### config.mk
export PLATFORM = asap7
export DESIGN_NAME = commit_agg_sched_flat
export DESIGN_NICKNAME = d
export VERILOG_FILES = /design/src/rtl/commit_agg_sched_if.sv /design/src/rtl/commit_agg_sched.sv /design/src/flat_wrapper.sv
export SDC_FILE = /design/constraint.sdc
export NUM_CORES = 1
export LEC_CHECK = 0
export ABC_AREA = 1
export ABC_CLOCK_PERIOD_IN_PS = 420
export BUFFER_PORTS_ARGS = -buffer_cell BUFx2_ASAP7_75t_R
export CORE_UTILIZATION = 30
export CORNER = BC
export CTS_BUF_LIST = BUFx2_ASAP7_75t_R BUFx4_ASAP7_75t_R BUFx8_ASAP7_75t_R
export DETAILED_ROUTE_END_ITERATION = 8
export PLACE_DENSITY_LB_ADDON = 0.3
export SYNTH_ARGS = -nofsm -noshare
export SYNTH_HDL_FRONTEND = slang
export SYNTH_SLANG_ARGS = --single-unit
### constraint.sdc
# times in ps, capacitances in fF
create_clock -name clock -period 420 [get_ports clock]
set_input_delay 21 -clock clock [delete_from_list [all_inputs] [get_ports clock]]
set_output_delay 21 -clock clock [all_outputs]
set_load 2 [all_outputs]
### src/rtl/commit_agg_sched_if.sv
// Issue/commit bundle between the MPU issue stage, the TPU array and commit_agg_sched.
// The master drives requests and commit reports; the slave is the scheduler.
interface commit_agg_sched_if #(
    parameter int NUM_TPU     = 4,
    parameter int WIDTH_ISSUE = 8
);
    logic                           I_Req_Issue;
    logic [WIDTH_ISSUE-1:0]         I_Issue_No;
    logic [NUM_TPU-1:0]             I_En_TPU;
    logic                           O_Full;
    logic                           O_Empty;
    logic [NUM_TPU-1:0]             I_Commit;
    logic [NUM_TPU*WIDTH_ISSUE-1:0] I_Commit_No;
    logic                           O_Commit;
    logic [WIDTH_ISSUE-1:0]         O_Commit_No;
    logic                           O_Err;
    logic                           O_Timeout;
    logic [NUM_TPU-1:0]             O_Timeout_Mask;

    modport master (
        output I_Req_Issue, I_Issue_No, I_En_TPU, I_Commit, I_Commit_No,
        input  O_Full, O_Empty, O_Commit, O_Commit_No, O_Err, O_Timeout, O_Timeout_Mask
    );

    modport slave (
        input  I_Req_Issue, I_Issue_No, I_En_TPU, I_Commit, I_Commit_No,
        output O_Full, O_Empty, O_Commit, O_Commit_No, O_Err, O_Timeout, O_Timeout_Mask
    );
endinterface

### src/rtl/commit_agg_sched.sv
// In-order commit scheduler: gathers per-TPU commits per issued instruction and retires the oldest.
// Optional head-entry watchdog enabled by defining COMMIT_AGG_TIMEOUT_EN.
module commit_agg_sched #(
    parameter int NUM_ENTRY      = 4,
    parameter int NUM_TPU        = 4,
    parameter int WIDTH_ISSUE    = 8,
    parameter int TIMEOUT_CYCLES = 1024
) (
    input logic               clock,
    input logic               reset,
    commit_agg_sched_if.slave bus
);
    localparam int PW = $clog2(NUM_ENTRY);
    localparam int CW = $clog2(NUM_ENTRY) + 1;

    logic                   ent_v  [NUM_ENTRY];
    logic [WIDTH_ISSUE-1:0] ent_no [NUM_ENTRY];
    logic [NUM_TPU-1:0]     ent_en [NUM_ENTRY];
    logic [NUM_TPU-1:0]     ent_cm [NUM_ENTRY];
    logic [NUM_TPU-1:0]     new_cm [NUM_ENTRY];

    logic [PW-1:0]      wptr;
    logic [PW-1:0]      rptr;
    logic [CW-1:0]      count;
    logic               full;
    logic               dup_hit;
    logic               issue_ok;
    logic               issue_err;
    logic [NUM_TPU-1:0] tpu_hit;
    logic               commit_err;
    logic               retire;

    assign full        = (count == CW'(NUM_ENTRY));
    assign bus.O_Full  = full;
    assign bus.O_Empty = (count == '0);

    always_comb begin
        dup_hit = 1'b0;
        for (int e = 0; e < NUM_ENTRY; e++) begin
            if (ent_v[e] && (ent_no[e] == bus.I_Issue_No)) dup_hit = 1'b1;
        end
    end

    // Full check ignores a same-cycle retire so the MPU only ever has to watch O_Full.
    assign issue_ok  = bus.I_Req_Issue && !full && !dup_hit;
    assign issue_err = bus.I_Req_Issue && !full && dup_hit;

    // Issue numbers are unique among valid entries, so each commit matches at most one entry.
    always_comb begin
        tpu_hit    = '0;
        commit_err = 1'b0;
        for (int e = 0; e < NUM_ENTRY; e++) new_cm[e] = ent_cm[e];
        for (int t = 0; t < NUM_TPU; t++) begin
            for (int e = 0; e < NUM_ENTRY; e++) begin
                if (bus.I_Commit[t] && ent_v[e] && ent_en[e][t] &&
                    (ent_no[e] == bus.I_Commit_No[t*WIDTH_ISSUE +: WIDTH_ISSUE])) begin
                    new_cm[e][t] = 1'b1;
                    tpu_hit[t]   = 1'b1;
                end
            end
            if (bus.I_Commit[t] && !tpu_hit[t]) commit_err = 1'b1;
        end
    end

    assign retire = ent_v[rptr] && (new_cm[rptr] == ent_en[rptr]);

    always_ff @(posedge clock) begin
        if (!reset) begin
            for (int e = 0; e < NUM_ENTRY; e++) begin
                ent_v[e]  <= 1'b0;
                ent_no[e] <= '0;
                ent_en[e] <= '0;
                ent_cm[e] <= '0;
            end
            wptr            <= '0;
            rptr            <= '0;
            count           <= '0;
            bus.O_Commit    <= 1'b0;
            bus.O_Commit_No <= '0;
            bus.O_Err       <= 1'b0;
        end else begin
            // A free slot at wptr is never the head being retired, so the two cases cannot collide.
            for (int e = 0; e < NUM_ENTRY; e++) begin
                if (retire && (rptr == PW'(e))) begin
                    ent_v[e]  <= 1'b0;
                    ent_no[e] <= '0;
                    ent_en[e] <= '0;
                    ent_cm[e] <= '0;
                end else if (issue_ok && (wptr == PW'(e))) begin
                    ent_v[e]  <= 1'b1;
                    ent_no[e] <= bus.I_Issue_No;
                    ent_en[e] <= bus.I_En_TPU;
                    ent_cm[e] <= '0;
                end else begin
                    ent_cm[e] <= new_cm[e];
                end
            end

            if (issue_ok) wptr <= wptr + PW'(1);
            if (retire) begin
                rptr            <= rptr + PW'(1);
                bus.O_Commit_No <= ent_no[rptr];
            end
            bus.O_Commit <= retire;
            bus.O_Err    <= issue_err || commit_err;

            case ({issue_ok, retire})
                2'b10:   count <= count + CW'(1);
                2'b01:   count <= count - CW'(1);
                default: count <= count;
            endcase
        end
    end

`ifdef COMMIT_AGG_TIMEOUT_EN
    localparam int TW = $clog2(TIMEOUT_CYCLES) + 1;

    logic [TW-1:0] tmo_cnt;

    // Watchdog only reports a stuck head; the entry stays so a late commit can still retire it.
    always_ff @(posedge clock) begin
        if (!reset) begin
            tmo_cnt            <= '0;
            bus.O_Timeout      <= 1'b0;
            bus.O_Timeout_Mask <= '0;
        end else begin
            bus.O_Timeout <= 1'b0;
            if (!ent_v[rptr] || retire) begin
                tmo_cnt <= '0;
            end else if (tmo_cnt == TW'(TIMEOUT_CYCLES - 1)) begin
                tmo_cnt            <= '0;
                bus.O_Timeout      <= 1'b1;
                bus.O_Timeout_Mask <= ent_en[rptr] & ~new_cm[rptr];
            end else begin
                tmo_cnt <= tmo_cnt + TW'(1);
            end
        end
    end
`else
    assign bus.O_Timeout      = 1'b0;
    assign bus.O_Timeout_Mask = '0;
`endif

endmodule

### src/flat_wrapper.sv
// flat-port wrapper written by rule: the top's interface ports become plain ports
module commit_agg_sched_flat 
#(
    parameter int NUM_ENTRY      = 4,
    parameter int NUM_TPU        = 4,
    parameter int WIDTH_ISSUE    = 8,
    parameter int TIMEOUT_CYCLES = 1024
)
  (clock, reset, bus_I_Req_Issue, bus_I_Issue_No, bus_I_En_TPU, bus_I_Commit, bus_I_Commit_No, bus_O_Full, bus_O_Empty, bus_O_Commit, bus_O_Commit_No, bus_O_Err, bus_O_Timeout, bus_O_Timeout_Mask);
  commit_agg_sched_if #(.NUM_TPU(NUM_TPU), .WIDTH_ISSUE(WIDTH_ISSUE)) bus_i ();
  input logic clock;
  input logic reset;
  input wire logic [$bits(bus_i.I_Req_Issue)-1:0] bus_I_Req_Issue;
  input wire logic [$bits(bus_i.I_Issue_No)-1:0] bus_I_Issue_No;
  input wire logic [$bits(bus_i.I_En_TPU)-1:0] bus_I_En_TPU;
  input wire logic [$bits(bus_i.I_Commit)-1:0] bus_I_Commit;
  input wire logic [$bits(bus_i.I_Commit_No)-1:0] bus_I_Commit_No;
  output wire logic [$bits(bus_i.O_Full)-1:0] bus_O_Full;
  output wire logic [$bits(bus_i.O_Empty)-1:0] bus_O_Empty;
  output wire logic [$bits(bus_i.O_Commit)-1:0] bus_O_Commit;
  output wire logic [$bits(bus_i.O_Commit_No)-1:0] bus_O_Commit_No;
  output wire logic [$bits(bus_i.O_Err)-1:0] bus_O_Err;
  output wire logic [$bits(bus_i.O_Timeout)-1:0] bus_O_Timeout;
  output wire logic [$bits(bus_i.O_Timeout_Mask)-1:0] bus_O_Timeout_Mask;
  assign bus_i.I_Req_Issue = bus_I_Req_Issue;
  assign bus_i.I_Issue_No = bus_I_Issue_No;
  assign bus_i.I_En_TPU = bus_I_En_TPU;
  assign bus_i.I_Commit = bus_I_Commit;
  assign bus_i.I_Commit_No = bus_I_Commit_No;
  assign bus_O_Full = bus_i.O_Full;
  assign bus_O_Empty = bus_i.O_Empty;
  assign bus_O_Commit = bus_i.O_Commit;
  assign bus_O_Commit_No = bus_i.O_Commit_No;
  assign bus_O_Err = bus_i.O_Err;
  assign bus_O_Timeout = bus_i.O_Timeout;
  assign bus_O_Timeout_Mask = bus_i.O_Timeout_Mask;
  commit_agg_sched #(.NUM_ENTRY(NUM_ENTRY), .NUM_TPU(NUM_TPU), .WIDTH_ISSUE(WIDTH_ISSUE), .TIMEOUT_CYCLES(TIMEOUT_CYCLES)) u_core (.clock(clock), .reset(reset), .bus(bus_i));
endmodule
==> Word-level counts from Yosys, hierarchy flattened <==
Memory sizes are Yosys's and may differ from the RTL's. A register that Yosys moved wholly into a read port is not among the register bits.
Index checks and enable logic that the tools add are counted.
{ "totals": {"ff_bits": 9, "ram_bits": 68, "inputBits": 51, "output_inout_bits": 17, "elab_cells": 290, "mem_count": 4} }
{ "mem_list": {"columns": ["memory", "depth", "width", "read_ports", "rd_ports_with_merged_regs", "write_ports", "line", "source"], "rows": [
  ["u_core.ent_no", 4, 8, 5, 1, 4, "commit_agg_sched.sv:17", "logic [WIDTH_ISSUE-1:0] ent_no [NUM_ENTRY];"],
  ["u_core.ent_cm", 4, 4, 4, 0, 4, "commit_agg_sched.sv:19", "logic [NUM_TPU-1:0] ent_cm [NUM_ENTRY];"],
  ["u_core.ent_en", 4, 4, 5, 1, 4, "commit_agg_sched.sv:18", "logic [NUM_TPU-1:0] ent_en [NUM_ENTRY];"],
  ["u_core.ent_v", 4, 1, 5, 1, 4, "commit_agg_sched.sv:16", "logic ent_v [NUM_ENTRY];"]
]} }
{ "classes": {"add_sub_neg": 4, "n_lt_le_gt_ge": 1, "eq_ne": 30, "mux": 129, "n_bitwise": 37, "n_reduce_logical": 80} }
{ "ops": {"columns": ["operator", "count"], "rows": [
  ["equality test 8 bit", 20],
  ["two-way mux 1 bit", 93],
  ["two-way mux 4 bit", 22],
  ["logical AND 1 bit", 68],
  ["two-way mux 8 bit", 8],
  ["OR 1 bit", 36],
  ["equality test 2 bit (second input constant)", 5],
  ["binary-select mux 4 bit (select 2 bit)", 1],
  ["two-way mux 2 bit", 4],
  ["zero test 1 bit", 7],
  ["equality test 2 x 1 -> 1 bit (second input constant)", 3],
  ["one-hot mux 3 bit (2 select lines)", 1],
  ["adder 2 x 1 -> 2 bit (second input constant)", 2],
  ["equality test 4 bit", 1],
  ["zero test 2 bit", 2],
  ["adder 3 x 1 -> 3 bit (second input constant)", 1],
  ["equality test 3 bit (second input constant)", 1],
  [">= comparator 3 bit (second input constant)", 1],
  ["zero test 3 bit", 1],
  ["NOT 2 -> 3 bit", 1],
  ["subtractor 3 x 1 -> 3 bit (second input constant)", 1],
  ["nonzero test 2 bit", 1],
  ["logical OR 1 bit", 1]
]} }

==> Logic depth before layout (Yosys ltp) <==
Gate-level depths: netlist of run 1.
An unclocked memory read counts as a cell.
{ "depth": {"depth_word": 17, "depth_mapped": 17, "depth_no_buf": 16} }

==> Least setup slack after synthesis of run 1 <==
OpenSTA, ideal clock, no wires.
{ "synth_path": {"kind": "register -> register", "from": "register u_core.rptr[0]", "to": "memory u_core.ent_no[3][0]", "setup_time_ps": 15.4, "arrival_time_ps": 276.1, "required_time_ps": 404.6, "slack_ps": 128.5, "path_stages_with_launch": 16, "path_buffers": 2, "period_less_slack_ps": 291.5, "cell_sequence": "DFFHQNx1 INVx1 NOR2x1 INVx2 BUFx3 AOI21x1 NOR2x1 NAND2x1 NAND2x1 OAI21x1 INVx1 NAND2x2 OAI21x1 BUFx6f OR3x1 NAND2x1"} }
{ "synth_rtl": {"columns": ["item", "line", "source"], "rows": [
  ["start: declaration", "commit_agg_sched.sv:23", "logic [PW-1:0] rptr;"],
  ["start signal: assignment", "commit_agg_sched.sv:101", "rptr <= rptr + PW'(1);"],
  ["end: declaration", "commit_agg_sched.sv:17", null]
]} }

==> qor.txt, run 1 <==
Max VDD drop: 2.53 mV
Reg clk slew, reported paths: 22 ps
Global-route usage over all layers: 0.0762
GRT overflow: 0
Vias in the first global route: 6892
Yosys top cell by area: DFFHQNx1
H-tree lvl count: 3
Top-count cell post-synth: XOR2x2
Row cnt: 71
# diodes: 0
Share of the synthesized area in the top cell type: 0.227
Arr. time, crit path: 427 ps
First-pass GRT wire length: 4150 µm
Crit path launch type: flip-flop
Clock sink count: 87
DRT Wirelength: 2880 µm
Initial core utilization: 0.303
Fin nets: 968
DRT Pass-1 Iters: 4
Core area: 370 µm²
RSZ-0062 raised after global routing: false
Max Root-Sink Buffers: 2
Total of warnings raised by yosys: 1
Root Driver: BUFx4
Ranking of synthesized cells by area: DFFHQNx1 (23%), XOR2x2 (18%), NAND2x1 (7.9%), OR3x1 (7.7%), NAND3x1 (4.6%)
Largest net degree at the start of global routing: 26
Synth Instances: 890
Mapped cell area: 112 µm²
M4 routed WL: 167 µm
Leakage power: 75.7 nW
Cts bufs inserted: 9
Max Fclk: 2590 MHz
Minimum clock period: 386 ps
M2 WL: 1220 µm
Largest family of logic cells by synthesized area: simple AND/OR/NAND/NOR gates
DIE WIDTH: 21.3 µm
Hold Violations, Final: 0
Post-synth ARST share: 0
Top FF cell, synth: DFFHQNx1
Via/cell ratio: 7.28
Synth top cells by count: XOR2x2 (125), NAND2x1 (101), OR3x1 (98)
Setup bufs post-CTS: 0
Routed length per instance: 2.71 µm
Xor/xnor share of the synthesized area: 0.221
Die area: 455 µm²
Post-synthesis register bit count: 87
Crit-path slowest cell: DFFHQNx1
Critical path required time: 461 ps
Endpoints failing setup: 0
Number of port buffers: 62
HP Class: input pin to flip-flop
Hold WS: 6.33 ps
Synth cell types: 36
CP Cell Sequence: INVx1 -> NOR2x1 -> INVx2 -> AOI21x1 -> NOR2x2 -> NAND2x2 -> XOR2x1 -> NOR3x1 -> NAND2x2 -> OAI21x1 -> INVx1 -> NAND2x1 -> AOI21x1
Final TNS setup: 0 ps
Worst Path Class, Setup: flip-flop to flip-flop
Compound-Gate Fraction of Synth Area: 0.125
Die H: 21.3 µm
Critical Path Max Stage Delay: 53 ps
Crit. End Element: flip-flop
Syn avg cell area: 0.126 µm²
DR WL M3: 1410 µm
IO Count: 68
Antenna Violating Nets Remaining: 0
TritonCTS clock tree: done
Number of DRC markers in iteration 0: 180
Share of cells above drive strength 1: 0.333
Area growth, synth to finish: 4.48%
DP HPWL: 2350 µm
Post-synthesis adder-cell area fraction: 0
Setup Skew: 4.40 ps
Final RePlAce weighted congestion: 0.595
Residual DRC count: 0
PwrDens: 10500 mW/mm²
Worst-margin pin slew: 135 ps
Sequential area share after synthesis: 0.227
Max Slew Vio Count: 0
Routed via count: 7750
Max_slew headroom: 0.578
Status: complete, no violations
Tcrit/Tclk final: 0.918
Clock Latency Late Sink: 52 ps
Simple-Gate Fraction of Synth Area: 0.326
Crit-path max FO: 25
Max cap viols: 0
[final timing paths]
path | slack (ps) | endpoint | start | cells after the start
setup reg to reg | 34 | u_core.ent_cm[0][1]$_SDFF_PN0_ | u_core.rptr[0]$_SDFFE_PN0P_ | 13
hold / removal | 6 | u_core.ent_no[0][6]$_SDFFCE_PN0P_ | bus_I_Issue_No[6] | 4
hold reg to reg | 37 | u_core.ent_cm[1][2]$_SDFF_PN0_ | u_core.ent_cm[1][2]$_SDFF_PN0_ | 1
setup / recovery | 34 | u_core.ent_cm[0][1]$_SDFF_PN0_ | u_core.rptr[0]$_SDFFE_PN0P_ | 13
[power breakdown]
part / internal (mW) / switching [mW]
clock: 0.0717 / 0.125
combinational: 0.268 / 0.306
sequential: 0.392 / 0.0641
total: 0.732 / 0.495
[cell type report]
type	instances	area, µm²
fill	1782	253
sequential	87	25.4
clock inverter	6	0.729
clock buffer	10	1.09
timing repair buffer	76	5.67
inverter	101	4.52
multi-input combinational	637	75.3
tap	142	4.14
tie	5	0.219
[registers in the layout (all words and copies together), names as in the netlist, 2 cells and up, named ones only]
name / flops
u_core.count: 3
u_core.rptr: 2
u_core.ent_cm: 16
u_core.ent_v: 4
u_core.ent_no: 32
u_core.ent_en: 16
u_core.wptr: 2
u_core.bus.O_Commit_No: 8
[timing repair]
| action | CTS | global route |
|---|---|---|
| endpoints found under the setup margin | 0 | 0 |
| hold buffers | 5 | 0 |
| gates resized for setup | 0 | 0 |
| endpoints found under the hold margin | 19 | 0 |
[cells in the final DEF (no fill, tap or decap), types with 2 or more instances in the layout]
master and instances:
OR4x1 2, XNOR2x2 26, XNOR2x1 2, AO21x1 15, INVx1 94, BUFx2 67
NAND3x1 32, BUFx3 9, XOR2x2 125, NAND2x1 101, AND5x1 5, AO221x1 6
NOR2x2 5, OA21x2 27, NOR3x1 20, OAI22x1 6, INVx3 3, OA22x2 7
OAI21x1 23, TIELOx1 5, AOI21x1 28, NAND2x2 8, AND3x1 28, AO22x1 3
AND2x2 8, OR3x1 98, AOI22x1 3, INVx2 7, NOR2x1 54, BUFx4 9
DFFHQNx1 87
[per-stage QoR]
| step | power, mW | instances | cell area, µm² | worst slack, ps | util |
|---|---|---|---|---|---|
| 6_report | 1.23 | 1064 | 117 | 34.3 | 0.317 |
| 2_1_floorplan | 0.968 | 894 | 112 | 129 | - |
| 5_1_grt | 1.26 | 1064 | 117 | 18.1 | 0.317 |
| 3_5_place_dp | 1.04 | 1043 | 115 | 39.9 | 0.311 |
| 3_3_place_gp | 1.04 | 1043 | 115 | 41.5 | 0.311 |
| 4_1_cts | 1.23 | 1064 | 117 | 36.4 | 0.317 |
[kinds of logic after synthesis]
group                  count (synthesis)
XOR/XNOR                             154
buffers and inverters                165
other                                  1
flip-flops                            87
AO/OA/AOI/OAI                        120
AND/OR/NAND/NOR                      363
[critical path, delay by kind of cell, from the launching register on]
family	cells	cell delay, ps
AOI/OAI and AO/OA	3	88
xor gates and xnor gates	1	17
buffers and inverters	3	78
DFF	1	53
and+or+nand+nor	6	128
[routing by layer]
metal | up-vias | track usage
M4 | 75 | 0.0170
M3 | 394 | 0.155
M1 | 2904 | -
M2 | 4375 | 0.180
M5 | 2 | 0.0172
M7 | - | 0
M6 | 0 | 0
Power figures use the tool's default switching activity.
==> run 2, diff against run 1 <==
- CORE_UTILIZATION: 30 -> 58
==> run 2 against run 1 <==
  * Register-to-register slack lost 2 ps
  * Count of clock-buffer cells in the layout shrank 1
  * Clock power is essentially flat
  * Routed wire length shrank 13%
  * Sequential cell count is the same
==> qor.txt, run 2 (synthesis results as in run 1) <==
Largest net degree at the start of global routing: 26
Die area: 253 µm²
Die H: 15.9 µm
GR Util M4: 0.0241
Minimum clock period: 388 ps
Routed via count: 7656
RSZ-0062 raised after global routing: false
Final Util: 0.609
Sw Pwr: 493 µW
Cts bufs inserted: 9
Tcrit/Tclk final: 0.924
Status: complete, no violations
Critical path required time: 462 ps
Max cap viols: 0
Hold Violations, Final: 0
# diodes: 0
Number of DRC markers in iteration 0: 180
H-tree lvl count: 3
DP HPWL: 2040 µm
Placed cell count: 1005
Clock sink count: 87
Number of port buffers: 62
Initial core utilization: 0.588
GRT overflow: 0
PwrDens: 10500 mW/mm²
Vias in the first global route: 6793
DRT Pass-1 Iters: 6
Via/cell ratio: 7.46
DRT Wirelength: 2500 µm
Sw Share: 0.405
Commonest non-fill, non-tap cells in the layout: XOR2x2 (125), NAND2x1 (101), OR3x1 (98)
Reg clk slew, reported paths: 24 ps
M2 Use GR: 0.296
Power Internal: 726 µW
TritonCTS clock tree: done
Max VDD drop: 3.17 mV
Max_slew headroom: 0.581
GR Util M3: 0.241
Reg power frac: 0.372
Share of cells above drive strength 1: 0.334
Gate power share: 0.470
Antenna Violating Nets Remaining: 0
Crit. End Element: flip-flop
Row cnt: 51
Clock Latency Late Sink: 52 ps
Most common cell after layout, fill and taps aside: XOR2x2
Root Driver: BUFx4
Routed length per instance: 2.43 µm
Max Fclk: 2580 MHz
Largest register FFs: 32
DIE WIDTH: 15.9 µm
Most Crowded Layer GR: M2
Setup Skew: 4.76 ps
Worst-margin pin slew: 134 ps
Post-Layout Cell Count: 1026
Area growth, synth to finish: 3.58%
Max Slew Vio Count: 0
First-pass GRT wire length: 3700 µm
Crit-path max FO: 25
Global-route usage over all layers: 0.121
FF-to-FF setup slack: 32 ps
Endpoints failing setup: 0
Core area: 190 µm²
Final TNS setup: 0 ps
Final RePlAce weighted congestion: 0.665
Worst Path Class, Setup: flip-flop to flip-flop
IO Count: 68
Residual DRC count: 0
Leakage power: 75.8 nW
Largest regs: u_core.ent_no: 32 flops, u_core.ent_cm: 16 flops, u_core.ent_en: 16 flops
Max Root-Sink Buffers: 2
Most flops, register: u_core.ent_no
Setup bufs post-CTS: 0
Crit path launch type: flip-flop
Clock power frac: 0.158
Fin nets: 970
Arr. time, crit path: 430 ps
HP Class: input pin to flip-flop
run 2: cell count changes in the layout (fill, tap and decap cells not counted), sizes merged:
cell,before,now
BUF,86,87
INV,106,107
run 2: path summary, 6_finish.rpt:
kind,cells past startpoint,startpoint,endpoint
setup / recovery,13,u_core.rptr[0]$_SDFFE_PN0P_,u_core.ent_cm[3][3]$_SDFF_PN0_
hold / removal,5,bus_I_En_TPU[3],u_core.ent_en[1][3]$_SDFFCE_PN0P_
setup reg to reg,13,u_core.rptr[0]$_SDFFE_PN0P_,u_core.ent_cm[3][3]$_SDFF_PN0_
hold reg to reg,1,u_core.ent_cm[1][2]$_SDFF_PN0_,u_core.ent_cm[1][2]$_SDFF_PN0_
run 2: worst max-delay path: stages, from the launching register on:
cell      delay (ps)
DFFHQNx1          54
INVx1             18
NOR2x1            30
INVx2             33
AOI21x1           23
NOR2x2            14
NAND2x2           12
XOR2x1            17
NOR3x1            17
NAND2x2           30
OAI21x1           50
INVx1             32
NAND2x1           24
AOI21x1           15
run 2: timing repair:
action,in CTS,in global routing
hold buffers,5,0
endpoints found under the hold margin,17,0
gates resized for setup,0,0
run 2: stage by stage:
stage | hold slack (ps) | setup slack, ps | instance area [µm²] | power, mW
detailed placement | 36.5 | 37.3 | 114 | 1.04
global route | 5.63 | 13.8 | 116 | 1.25
global placement | 36.1 | 43.6 | 114 | 1.03
CTS | 5.59 | 35.5 | 116 | 1.22
floorplan | 35.4 | 129 | 112 | 0.968
finish | 6.58 | 31.9 | 116 | 1.22
run 2: power groups by stage:
stage	Clock (mW)	Combinational, mW	Sequential (mW)
global route	0.200	0.593	0.456
detailed placement	0	0.570	0.466
CTS	0.192	0.572	0.452
finish	0.193	0.573	0.453
floorplan	0	0.537	0.430
global placement	0	0.568	0.466
run 2: area by class of cell:
cell class	instances	area [µm²]
clock buffers	9	0.919
clock inverters	7	0.889
fillers	1078	74.3
inverters	101	4.52
multi-input cells	637	75.3
flip-flops and latches	87	25.4
well taps	102	2.97
tie cells	5	0.219
repair buffers	78	5.85
run 2: routing by layer:
layer,wire length (µm),share of wire
M7,0,0
M3,1200,0.48
M6,0,0
M4,249,0.10
M2,966,0.39
M5,76,0.030
